$ cat src/rtl/cfg_pkg.sv
// ---------------------------------------------------------------------------
// cfg_pkg
//   Shared definitions between the control unit and the config memory unit.
//   - CFG_W / KEY_W : config word and system key widths.
//   - ST_*          : state codes the control unit drives on its debug state
//                     output; kept here so both sides decode the same values.
//   - KEY_INIT_DEFAULT : system key value after reset.
// ---------------------------------------------------------------------------
package cfg_pkg;

  localparam int CFG_W = 35;
  localparam int KEY_W = 2;

  // Control unit debug state codes.
  localparam logic [2:0] ST_IDLE    = 3'b001;
  localparam logic [2:0] ST_ACTIVE  = 3'b010;
  localparam logic [2:0] ST_REQUEST = 3'b011;
  localparam logic [2:0] ST_STORE   = 3'b100;
  localparam logic [2:0] ST_TRAP    = 3'b101;
  localparam logic [2:0] ST_OTHERS  = 3'b111;

  localparam logic [KEY_W-1:0] KEY_INIT_DEFAULT = 2'b10;

endpackage

$ cat src/rtl/cfg_mem_array.sv
// ---------------------------------------------------------------------------
// cfg_mem_array
//   DEPTH x DATA_W register file, one synchronous write port and one
//   asynchronous read port. Storage is deliberately not reset.
// Ports
//   clk      in   clock, posedge
//   i_we     in   write enable
//   i_waddr  in   write address
//   i_wdata  in   write data
//   i_raddr  in   read address
//   o_rdata  out  mem[i_raddr], combinational
// ---------------------------------------------------------------------------
module cfg_mem_array
  import cfg_pkg::*;
#(
  parameter int DATA_W = CFG_W,
  parameter int DEPTH  = 4
) (
  input  logic                     clk,
  input  logic                     i_we,
  input  logic [$clog2(DEPTH)-1:0] i_waddr,
  input  logic [DATA_W-1:0]        i_wdata,
  input  logic [$clog2(DEPTH)-1:0] i_raddr,
  output logic [DATA_W-1:0]        o_rdata
);

  logic [DATA_W-1:0] r_mem [DEPTH];

  always_ff @(posedge clk) begin
    if (i_we) begin
      r_mem[i_waddr] <= i_wdata;
    end
  end

  assign o_rdata = r_mem[i_raddr];

endmodule

$ cat src/rtl/config_mem_unit.sv
// ---------------------------------------------------------------------------
// config_mem_unit
//   Captures config words from the control unit into a DEPTH-entry circular
//   buffer and returns them in order on a first-word-fall-through read port.
//   Also sources the system key used by the control unit's password check.
//
// Handshake: a word leaves the buffer in any cycle where rd_valid && rd_ready
//   are both high at the clock edge; rd_data is held stable while rd_valid is
//   high and rd_ready is low. write_en has no ready: a push into a full buffer
//   without a simultaneous pop is dropped and recorded in the sticky overflow.
//
// Ports
//   clk       in   clock, posedge
//   arst_n    in   synchronous active-low reset
//   write_en  in   push request
//   configin  in   config word to push
//   clear     in   synchronous flush of buffer and overflow (key untouched)
//   rd_ready  in   consumer accepts rd_data this cycle
//   rd_valid  out  buffer non-empty
//   rd_data   out  oldest stored word
//   count     out  occupied entries, 0..DEPTH
//   full      out  count == DEPTH
//   overflow  out  sticky dropped-push flag
//   syskey    out  system key
//
// Configuration macro CONFIG_MEM_KEY_ROTATE_EN:
//   defined   -> syskey increments (mod 4) on every accepted push.
//   undefined -> syskey is the constant KEY_INIT.
//
// The occupancy FSM (EMPTY / PARTIAL / FULL) has no separate state register;
// its state is the count output itself.
// ---------------------------------------------------------------------------
module config_mem_unit
  import cfg_pkg::*;
#(
  parameter int               DATA_W   = CFG_W,
  parameter int               DEPTH    = 4,
  parameter logic [KEY_W-1:0] KEY_INIT = KEY_INIT_DEFAULT
) (
  input  logic                       clk,
  input  logic                       arst_n,
  input  logic                       write_en,
  input  logic [DATA_W-1:0]          configin,
  input  logic                       clear,
  input  logic                       rd_ready,
  output logic                       rd_valid,
  output logic [DATA_W-1:0]          rd_data,
  output logic [$clog2(DEPTH):0]     count,
  output logic                       full,
  output logic                       overflow,
  output logic [KEY_W-1:0]           syskey
);

  localparam int PTR_W = $clog2(DEPTH);
  localparam int CNT_W = PTR_W + 1;
  localparam logic [CNT_W-1:0] DEPTH_C = CNT_W'(DEPTH);

  logic [PTR_W-1:0] r_wr_ptr;
  logic [PTR_W-1:0] r_rd_ptr;
  logic [CNT_W-1:0] r_count;
  logic             r_overflow;

  logic w_full;
  logic w_rd_valid;
  logic w_pop;
  logic w_push;
  logic w_mem_we;

  // Status comes only from registered count, so write_en never reaches it
  // combinationally.
  assign w_full     = (r_count == DEPTH_C);
  assign w_rd_valid = (r_count != '0);
  assign w_pop      = w_rd_valid && rd_ready;
  // A pop in the same cycle frees the slot, so a full buffer still accepts.
  assign w_push     = write_en && (!w_full || w_pop);
  // Reset and clear both suppress the write so no stale push lands in storage.
  assign w_mem_we   = w_push && arst_n && !clear;

  always_ff @(posedge clk) begin
    if (!arst_n) begin
      r_wr_ptr   <= '0;
      r_rd_ptr   <= '0;
      r_count    <= '0;
      r_overflow <= 1'b0;
    end else if (clear) begin
      r_wr_ptr   <= '0;
      r_rd_ptr   <= '0;
      r_count    <= '0;
      r_overflow <= 1'b0;
    end else begin
      // DEPTH is a power of two, so natural pointer rollover is the wrap.
      if (w_push) begin
        r_wr_ptr <= r_wr_ptr + 1'b1;
      end
      if (w_pop) begin
        r_rd_ptr <= r_rd_ptr + 1'b1;
      end
      case ({w_push, w_pop})
        2'b10:   r_count <= r_count + 1'b1;
        2'b01:   r_count <= r_count - 1'b1;
        default: r_count <= r_count;
      endcase
      if (write_en && !w_push) begin
        r_overflow <= 1'b1;
      end
    end
  end

`ifdef CONFIG_MEM_KEY_ROTATE_EN
  logic [KEY_W-1:0] r_syskey;

  // Every stored word forces a new password; dropped pushes do not.
  always_ff @(posedge clk) begin
    if (!arst_n) begin
      r_syskey <= KEY_INIT;
    end else if (!clear && w_push) begin
      r_syskey <= r_syskey + 1'b1;
    end
  end

  assign syskey = r_syskey;
`else
  assign syskey = KEY_INIT;
`endif

  cfg_mem_array #(
    .DATA_W (DATA_W),
    .DEPTH  (DEPTH)
  ) u_mem (
    .clk     (clk),
    .i_we    (w_mem_we),
    .i_waddr (r_wr_ptr),
    .i_wdata (configin),
    .i_raddr (r_rd_ptr),
    .o_rdata (rd_data)
  );

  assign rd_valid = w_rd_valid;
  assign count    = r_count;
  assign full     = w_full;
  assign overflow = r_overflow;

endmodule

$ cat config.mk
export PLATFORM = asap7
export DESIGN_NAME = config_mem_unit
export DESIGN_NICKNAME = d
export VERILOG_FILES = /design/src/rtl/cfg_pkg.sv /design/src/rtl/cfg_mem_array.sv /design/src/rtl/config_mem_unit.sv
export SDC_FILE = /design/constraint.sdc
export NUM_CORES = 1
export LEC_CHECK = 0
export BUFFER_PORTS_ARGS = -buffer_cell BUFx4_ASAP7_75t_R
export CORE_UTILIZATION = 35
export CORNER = TC
export DETAILED_ROUTE_END_ITERATION = 7
export PLACE_DENSITY_LB_ADDON = 0.05
export SYNTH_ARGS = -nofsm -noshare
export SYNTH_HDL_FRONTEND = slang
export SYNTH_HIERARCHICAL = 1
export SYNTH_MINIMUM_KEEP_SIZE = 0
export SYNTH_SLANG_ARGS = --single-unit
$ cat constraint.sdc
# times in ps, capacitances in fF
create_clock -name clk -period 760 [get_ports clk]
set_clock_uncertainty 15 [all_clocks]
set_input_delay 152 -clock clk [delete_from_list [all_inputs] [get_ports clk]]
set_output_delay 152 -clock clk [all_outputs]
set_load 2 [all_outputs]
* Word-level counts from Yosys, hierarchy flattened *
Memories as Yosys holds them, arrays and structs flattened. A register that Yosys moved wholly into a read port is not among the register bits.
Cells that the tools add are included.

storage, ports and cells
  RAM bits = 140
  memories = 1
  bits in registers = 8
  word-level logic and storage cells = 30
  output and inout port bits = 43

memories
  memory       words  width  read ports  clocked after Yosys merged registers in  wr ports  line                 text
  u_mem.r_mem  4      35     1           1                                        1         cfg_mem_array.sv:27  logic [DATA_W-1:0] r_mem [DEPTH];

cells by class
  bitwise operators = 1
  add/sub/neg operators = 4
  equality and inequality tests = 3
  multiplexer cells = 5
  reduce and logical (&&, ||, !) cells = 12

operator list
  operator                                             number
  one-hot mux 3 bit (2 select lines)                   1
  logical AND 1 bit                                    5
  adder 2 x 1 -> 2 bit, second input constant          2
  two-way mux 2 bit                                    2
  adder 3 x 1 -> 3 bit, second input constant          1
  equality test 3 bit, second input constant           1
  logical NOT 1 bit                                    3
  nonzero test 3 bit                                   1
  subtractor 3 x 1 -> 3 bit, second input constant     1
  equality test 2 x 1 -> 1 bit, second input constant  1
  equality test 2 bit, second input constant           1
  two-way mux 1 bit                                    2
  nonzero test 2 bit                                   1
  OR reduction 2 bit                                   1
  logical OR 1 bit                                     1
  inverter 1 bit                                       1

* Depth between registers and ports, before layout *
Gate-level depths: netlist of the first run.

  word-level depth = 8
  depth in mapped cells = 9
  depth with buffers taken out = 6

* By module *
Netlist of the first run, hierarchy kept.

by module, submodules not included
  module           cells an instance  instances  seq. area each (µm²)  area an instance (µm²)
  cfg_mem_array    779                1          40.824                97.234
  config_mem_unit  67                 1          2.333                 7.844

* Least setup slack after synthesis of the first run *
OpenSTA, ideal clock, no wires.

  path kind = input -> register
  start = in rd_ready
  end = mem u_mem/r_mem[1][10] (netlist name)
  required time = 727.6 ps
  arrival = 340.5 ps
  buffers on the path = 2
  stages on the path = 8
  setup slack = 387.1 ps
  setup time = 17.4 ps
  path through = OR2x2 -> OA21x2 -> AND2x2 -> BUFx6f -> NAND2x2 -> BUFx3 -> OR3x1 -> OA21x2

between the ends
  word-level cells in the longest chain between the ends = 7

RTL lines
  element                                  line                   text
  from (decl)                              config_mem_unit.sv:45  input logic rd_ready,
  logical AND 1 bit                        config_mem_unit.sv:73  assign w_pop = w_rd_valid && rd_ready;
  logical OR 1 bit                         config_mem_unit.sv:75  assign w_push = write_en && (!w_full || w_pop);
  logical AND 1 bit                        config_mem_unit.sv:75
  logical AND 1 bit (2 in a row)           config_mem_unit.sv:77  assign w_mem_we = w_push && arst_n && !clear;
  via w_mem_we                             config_mem_unit.sv:67  logic w_mem_we;
  two-way mux 1 bit                        cfg_mem_array.sv:30    if (i_we) begin
  two-way mux 1 bit (implied by the code)  cfg_mem_array.sv:31    r_mem[i_waddr] <= i_wdata;
  to (decl)                                cfg_mem_array.sv:27

The timed path passes the listed nets, and every way through them passes these cells.

==> flow_metrics.env, run 1 <==
export IMPL_cts_num_sinks=148
export IMPL_ios=83
export IMPL_cts_hold_buf=0
export IMPL_holdPathEnd="overflow"
export IMPL_yosys_warnings=33
export IMPL_reg2reg_slack_ps=305
export IMPL_rsz0062_at_grt="false"
export IMPL_start_util_pct=35.7
export IMPL_viasPerCell=7.06
export IMPL_first_pass_iters=2
export IMPL_grt_util_all_layers_pct=7.52
export IMPL_clkTransAtPathRegs_ps=15
export IMPL_peakVddDrop_mv=1.66
export IMPL_syn_area_per_cell_um2=0.124
export IMPL_power_leakage_nw=110
export IMPL_final_max_slew_viol_count=0
export IMPL_rr_endpoint="u_mem/r_mem[0][30]"
export IMPL_power_internal_w=0.000496
export IMPL_h_tree_depth=4
export IMPL_arrival_ps=444
export IMPL_pwr_share_clk_pct=34.5
export IMPL_ys_seq_area_share_pct=41.1
export IMPL_grt_start_max_net_pins=86
export IMPL_grt_pass1_vias=6861
export IMPL_worstMarginPinSlew_ps=217
export IMPL_ys_types=31
export IMPL_period_share_pct=80.4
export IMPL_gp_congestion=0.517
export IMPL_dieArea_um2=373
export IMPL_finalPower_w=0.000660
export IMPL_pwr_share_comb_pct=20.1
export IMPL_swShare_pct=24.8
export IMPL_netlist_area_um2=105
export IMPL_ys_top_cells_by_area="DFFHQNx1, OA21x2, NAND2x1"
export IMPL_hold_slack_ps=38.5
export IMPL_layout_common_cells="DFFHQNx1, INVx1, OA21x2, BUFx4, NAND2x1"
export IMPL_portBuffers=80
export IMPL_dieWidth_um=19.3
export IMPL_grt_pass1_wl_um=3510
export IMPL_async_flop_share_pct=0
export IMPL_drive_gt1_share_pct=36.2
export IMPL_final_setup_tns_ps=0
export IMPL_num_vias=7187
export IMPL_cap_violations=0
export IMPL_netlist_instances=846
export IMPL_holdPathStages=1
export IMPL_setup_violations=0
export IMPL_clk_latency_ps=86
export IMPL_p_switching_w=0.000164
export IMPL_hp_start="overflow"
export IMPL_relSlewSlack_pct=32.3
export IMPL_wl_per_cell_um=2.24
export IMPL_reg2reg_depth=6
export IMPL_clock_path_buffers=2
export IMPL_fin_crit_ps=611
export IMPL_ys_ff_latch=148
export IMPL_p_per_area_nw_per_um2=5710
export IMPL_status="finished, final reports clean"
export IMPL_finalWirelength_um=2280
export IMPL_first_iter_violations=108
export IMPL_postSynthNetCount=886
export IMPL_rows=63
export IMPL_hold_path_class="register to register"
export IMPL_synth_top_cell_area_share_pct=41.1
export IMPL_synth_top_area_cell="DFFHQNx1"
export IMPL_crit_path_end_kind="output pin"
export IMPL_worst_ep_required_time_ps=593
export IMPL_cts_tree="done"
export IMPL_worstPathMaxFanout=85
export IMPL_layout_nets=920
export IMPL_final_antenna_net_count=0
export IMPL_cts_root_buf="BUFx4"
export IMPL_p_seq_share_pct=45.4
export IMPL_cts_resized=0
export IMPL_critPathKind="register to output pin"
export IMPL_fp_coreArea_um2=294
export IMPL_fmax_mhz=1640
export IMPL_cts_setup_buffers=0
export IMPL_grt_overflow=0
export IMPL_startpoint_type="register"
export IMPL_die_height_um=19.3
export IMPL_layout_commonest_cell="DFFHQNx1"
export IMPL_ys_flop_type="DFFHQNx1"
export IMPL_hpwl_um=1380
export IMPL_reg2reg_from="count[0]"
export IMPL_drc=0
export IMPL_hold_viol=0
export IMPL_numCtsBuffers=17
export IMPL_num_antenna_cells=0
export IMPL_syn_to_final_growth_pct=10.0
## synthesized netlist by cell type (7+ instances only)
cell type,number
DFFHQNx1,148
OR3x1,39
INVx2,7
AND4x1,37
OA21x2,108
BUFx3,22
NOR2x1,36
INVx1,115
BUFx6f,14
AO21x2,35
BUFx2,31
NAND2x1,73
AO21x1,72
OR4x1,36
OA211x2,37
## registers in the layout, summed over array words and instances, names as in the netlist
signal       flops
r_rd_ptr         2
u_mem/r_mem    140
overflow         1
count            3
r_wr_ptr         2
## critical path: stages, from the launching register on
cell and delay (ps):
DFFHQNx1 59, INVx4 81, BUFx10 69, NAND2x1 15, OA211x2 39, AO21x1 24
BUFx4 28
## final cells by class
type | instances | area [µm²]
fill | 1506 | 178
multi-input combinational | 498 | 48.5
sequential | 148 | 43.2
inverter | 122 | 5.51
tap | 126 | 3.67
clock buffer | 22 | 4.59
timing repair buffer | 91 | 9.24
tie | 2 | 0.0875
clock inverter | 9 | 0.787
## worst max path at each step
stage                            from            endpoint
after floorplan              rd_ready  u_mem/r_mem[1][10]
after global placement       rd_ready   u_mem/r_mem[0][5]
after detailed placement     rd_ready  u_mem/r_mem[0][32]
after CTS                 r_rd_ptr[1]         rd_data[31]
after global routing      r_rd_ptr[1]         rd_data[31]
final                     r_rd_ptr[1]         rd_data[31]
## logic make-up after synthesis
| family | after synthesis | share of synthesized area (%) |
|---|---|---|
| xor+xnor | 4 | 0.652 |
| buf+inv | 198 | 12.7 |
| compound gates | 257 | 24.5 |
| other cells | 2 | 0.0833 |
| flops | 148 | 41.1 |
| simple gates | 237 | 21.0 |
## power groups by stage
stage	clock network, W	logic (W)	registers (W)
5_1_grt	0.000238	0.000140	0.000301
3_3_place_gp	0	0.000132	0.000307
6_report	0.000228	0.000133	0.000300
4_1_cts	0.000231	0.000134	0.000300
2_1_floorplan	0	0.0000970	0.000306
3_5_place_dp	0	0.000133	0.000307
## routing by layer
metal	global-route usage, %	routed length, µm	vias to the layer above
M4	2.01	127	59
M7	0	0	-
M5	2.02	64	0
M1	-	-	2897
M6	0	0	0
M2	17.3	983	3938
M3	15.3	1110	293
## metrics by stage
step | worst slack [ps] | instances | utilization, % | cell area, µm²
floorplan | 387 | 846 | - | 105
global placement | 234 | 987 | 37.5 | 110
detailed placement | 232 | 987 | 37.5 | 110
CTS | 161 | 1018 | 39.3 | 116
global route | 132 | 1018 | 39.3 | 116
finish | 149 | 1018 | 39.3 | 116
Power figures use the tool's default switching activity.
==> inputs of run 2 (changes only) <==
==> constraint.sdc (replaced) <==
# times in ps, capacitances in fF
create_clock -name clk -period 517 [get_ports clk]
set_clock_uncertainty 15 [all_clocks]
set_input_delay 103.4 -clock clk [delete_from_list [all_inputs] [get_ports clk]]
set_output_delay 103.4 -clock clk [all_outputs]
set_load 2 [all_outputs]
==> run 2 against run 1 <==
- sequential cell count stayed put
- non-clock buffer count is 8 higher
- via count is 1.6% higher
- wire length is 4.1% higher
- sequential share of layout area is 0.59 points lower
- sequential power is 47% higher
- register-to-register slack worse by 200 ps
- critical path depth stayed put
- die area stayed put
- first-iteration DRC count is 13% higher
- final cell count is 0.88% higher
- design area is 1.6% higher
==> flow_metrics.env, run 2 (synthesized netlist as in run 1, its figures left out) <==
export IMPL_num_antenna_cells=0
export IMPL_critPathKind="register to output pin"
export IMPL_die_height_um=19.3
export IMPL_num_vias=7300
export IMPL_hpwl_um=1440
export IMPL_wl_per_cell_um=2.31
export IMPL_worstPathMaxFanout=49
export IMPL_gp_congestion=0.526
export IMPL_viasPerCell=7.11
export IMPL_clk_latency_ps=86
export IMPL_cts_tree="done"
export IMPL_grt_start_max_net_pins=61
export IMPL_wl_m4_um=147
export IMPL_cap_violations=0
export IMPL_numCtsBuffers=17
export IMPL_setup_violations=0
export IMPL_finalWirelength_um=2380
export IMPL_final_setup_tns_ps=0
export IMPL_wl_m2_um=1030
export IMPL_clock_path_buffers=2
export IMPL_hold_path_class="input port to register"
export IMPL_period_share_pct=94.7
export IMPL_worst_ep_required_time_ps=399
export IMPL_crit_path_end_kind="output pin"
export IMPL_syn_to_final_growth_pct=11.8
export IMPL_largest_reg_flops=140
export IMPL_h_tree_depth=4
export IMPL_finalPower_w=0.00102
export IMPL_rsz0062_at_grt="false"
export IMPL_rows=63
export IMPL_relSlewSlack_pct=43.8
export IMPL_wl_m3_um=1140
export IMPL_drc=0
export IMPL_layout_commonest_cell="DFFHQNx1"
export IMPL_portBuffers=80
export IMPL_cts_hold_buf=0
export IMPL_dieArea_um2=373
export IMPL_final_max_slew_viol_count=0
export IMPL_first_pass_iters=3
export IMPL_cts_resized=0
export IMPL_dieWidth_um=19.3
export IMPL_clkTransAtPathRegs_ps=19
export IMPL_grt_util_all_layers_pct=7.87
export IMPL_arrival_ps=371
export IMPL_cts_num_sinks=148
export IMPL_grt_overflow=0
export IMPL_cts_root_buf="BUFx4"
export IMPL_fmax_mhz=2040
export IMPL_fill_cells=1491
export IMPL_first_iter_violations=122
export IMPL_worstMarginPinSlew_ps=180
export IMPL_p_per_area_nw_per_um2=8650
export IMPL_place_area_um2=111
export IMPL_fp_coreArea_um2=294
export IMPL_status="finished, final reports clean"
export IMPL_start_util_pct=35.7
export IMPL_cts_setup_buffers=0
export IMPL_layout_nets=928
export IMPL_peakVddDrop_mv=2.86
export IMPL_largest_register="u_mem/r_mem"
export IMPL_fin_crit_ps=490
export IMPL_drive_gt1_share_pct=36.8
export IMPL_layout_common_cells="DFFHQNx1, INVx1, OA21x2, BUFx4, NAND2x1"
export IMPL_power_leakage_nw=113
export IMPL_final_antenna_net_count=0
export IMPL_grt_pass1_vias=6912
export IMPL_startpoint_type="register"
export IMPL_grt_pass1_wl_um=3640
export IMPL_hold_viol=0
export IMPL_finalInstanceArea_um2=117
export IMPL_hold_slack_ps=34.0
export IMPL_ios=83
[run 2: path summary, 6_finish.rpt]
path	end	startpoint	slack, ps	cells past startpoint
max	rd_data[11]	r_rd_ptr[1]	27	6
max reg2reg	u_mem/r_mem[2][6]	count[1]	107	7
min reg2reg	overflow	overflow	38	1
min	u_mem/r_mem[3][1]	configin[1]	34	2
[run 2: power by group]
part           internal, W  switching, W
sequential        0.000422     0.0000180
clock             0.000231      0.000150
combinational     0.000114     0.0000816
total             0.000767      0.000249
[run 2: layout make-up]
| cell class | instances | area [µm²] | area share, % |
|---|---|---|---|
| clock buffers | 24 | 5.42 | 4.62 |
| clock inverters | 8 | 1.05 | 0.894 |
| inverters | 122 | 5.51 | 4.69 |
| multi-input cells | 498 | 48.5 | 41.3 |
| flip-flops and latches | 148 | 43.2 | 36.7 |
| well taps | 126 | 3.67 | 3.13 |
| tie cells | 2 | 0.0875 | 0.0745 |
| repair buffers | 99 | 10.0 | 8.52 |
[run 2: metal layers]
layer,vias up,track usage [%],part of all wire (%)
M7,-,0,0
M6,0,0,0
M5,0,1.93,2.5
M4,59,2.06,6.2
M3,313,16.0,48
M2,4014,18.3,43
M1,2914,-,-
[run 2: per-stage QoR]
step,utilization (%),worst slack (ps),std cells
floorplan,-,193,846
global placement,37.8,87.1,995
detailed placement,37.8,84.4,995
CTS,40.0,25.0,1027
global route,40.0,13.0,1027
finish,40.0,27.4,1027
[run 2: worst max-delay path, cell delays in order (launching register included)]
cell	delay (ps)
DFFHQNx1	60
INVx4	57
BUFx3	60
NAND2x1	14
OA211x2	37
AO21x1	24
BUFx4	28
==> inputs of run 3 (changes only) <==
--- a/config.mk
+++ b/config.mk
@@ -6,6 +6,8 @@
 export NUM_CORES = 1
 export LEC_CHECK = 0
 export BUFFER_PORTS_ARGS = -buffer_cell BUFx4_ASAP7_75t_R
+export CAP_MARGIN = 40
+export CORE_MARGIN = 0.5
 export CORE_UTILIZATION = 35
 export CORNER = TC
 export DETAILED_ROUTE_END_ITERATION = 7
==> run 3 against run 2 <==
- final cell count is 0.29% higher
- wire length fell by 1.7%
- non-clock buffer count rose by 1
- largest cell class unchanged
- critical path depth is the same
- sequential share of layout area down 0.21 points
- largest power group unchanged
- via count down 0.41%
- hold slack better by 2.8 ps
- count of clock-buffer cells in the layout increased by 1
- maximum frequency increased by 1.3%
- clock power increased by 4%
==> flow_metrics.env, run 3 (synthesized netlist as in run 1, its figures left out) <==
export IMPL_final_antenna_net_count=0
export IMPL_critPathKind="register to output pin"
export IMPL_grt_pass1_vias=6916
export IMPL_cts_tree="done"
export IMPL_first_pass_iters=4
export IMPL_peakVddDrop_mv=1.95
export IMPL_worstMarginPinSlew_ps=196
export IMPL_cts_setup_buffers=0
export IMPL_hold_viol=0
export IMPL_grt_start_max_net_pins=71
export IMPL_cap_violations=0
export IMPL_period_share_pct=93.5
export IMPL_crit_path_end_kind="output pin"
export IMPL_cts_root_buf="BUFx4"
export IMPL_clk_latency_ps=85
export IMPL_cts_hold_buf=0
export IMPL_first_iter_violations=120
export IMPL_grt_util_all_layers_pct=8.52
export IMPL_worst_ep_required_time_ps=399
export IMPL_num_vias=7270
export IMPL_hpwl_um=1420
export IMPL_hold_slack_ps=36.8
export IMPL_fmax_mhz=2070
export IMPL_portBuffers=80
export IMPL_rows=64
export IMPL_ios=83
export IMPL_grt_pass1_wl_um=3600
export IMPL_rsz0062_at_grt="false"
export IMPL_drive_gt1_share_pct=36.9
export IMPL_fp_coreArea_um2=299
export IMPL_cp_startpoint="r_rd_ptr[1]"
export IMPL_layout_nets=929
export IMPL_critPathSlowestCell="DFFHQNx1"
export IMPL_hold_path_class="input port to register"
export IMPL_worstPathMaxFanout=46
export IMPL_largest_reg_flops=140
export IMPL_die_height_um=18.3
export IMPL_setup_violations=0
export IMPL_reg2reg_from="count[1]"
export IMPL_wl_per_cell_um=2.27
export IMPL_h_tree_depth=4
export IMPL_dieArea_um2=336
export IMPL_cts_resized=0
export IMPL_dieWidth_um=18.3
export IMPL_layout_commonest_cell="DFFHQNx1"
export IMPL_fin_util_pct=39.6
export IMPL_relSlewSlack_pct=38.9
export IMPL_grt_overflow=0
export IMPL_power_leakage_nw=114
export IMPL_largest_register="u_mem/r_mem"
export IMPL_fin_crit_ps=483
export IMPL_p_per_area_nw_per_um2=8750
export IMPL_status="finished, final reports clean"
export IMPL_start_util_pct=35.2
export IMPL_crit_path_cell_trace="INVx4 > BUFx6f > NAND2x1 > OA211x2 > AO21x1 > BUFx4"
export IMPL_num_antenna_cells=0
export IMPL_clock_path_buffers=2
export IMPL_gp_congestion=0.520
export IMPL_finalWirelength_um=2330
export IMPL_crit_path_max_incr_delay_ps=60
export IMPL_drc=0
export IMPL_layout_common_cells="DFFHQNx1, INVx1, OA21x2, BUFx4, NAND2x1"
export IMPL_numCtsBuffers=17
export IMPL_final_setup_tns_ps=0
export IMPL_arrival_ps=365
export IMPL_clkTransAtPathRegs_ps=17
export IMPL_finalPower_w=0.00103
export IMPL_hp_start="configin[23]"
export IMPL_syn_to_final_growth_pct=12.4
export IMPL_viasPerCell=7.06
export IMPL_cts_num_sinks=148
export IMPL_startpoint_type="register"
export IMPL_final_max_slew_viol_count=0
-- run 3: per-stage QoR --
stage / instance area (µm²) / instances / setup slack (ps)
floorplan: 105 / 846 / 193
global placement: 111 / 998 / 86.4
detailed placement: 111 / 998 / 84.6
CTS: 118 / 1030 / 31.2
global route: 118 / 1030 / 19.1
finish: 118 / 1030 / 33.9
-- run 3: path summary, 6_finish.rpt --
path	cells after the start	to	slack, ps
max	6	rd_data[8]	34
min	2	u_mem/r_mem[3][23]	37
min reg2reg	1	overflow	39
max reg2reg	7	u_mem/r_mem[3][11]	103
-- run 3: critical path, delay by kind of cell (launching register included) --
| kind | cells | cell delay [ps] |
|---|---|---|
| buffers and inverters | 3 | 124 |
| flip-flops | 1 | 60 |
| AO/OA/AOI/OAI | 2 | 62 |
| AND/OR/NAND/NOR | 1 | 13 |
-- run 3: report_power, final --
group | switching (W) | internal, W
Combinational | 0.0000814 | 0.000114
Sequential | 0.0000179 | 0.000422
Clock | 0.000149 | 0.000249
-- run 3: routing by layer --
layer	share of wire, %	track usage, %	wire length (µm)	vias to the layer above
M1	-	-	-	2915
M2	44	19.9	1030	3980
M3	49	17.4	1140	314
M4	5.1	2.15	118	61
M5	1.9	1.96	45	0
M6	0	0	0	0
M7	0	0	0	-
-- run 3: area by class of cell --
type | count | area, µm²
inverter | 122 | 5.51
tap | 128 | 3.73
fill | 1476 | 180
clock inverter | 7 | 1.15
clock buffer | 25 | 5.86
multi-input combinational | 498 | 48.5
sequential | 148 | 43.2
timing repair buffer | 100 | 10.1
tie | 2 | 0.0875
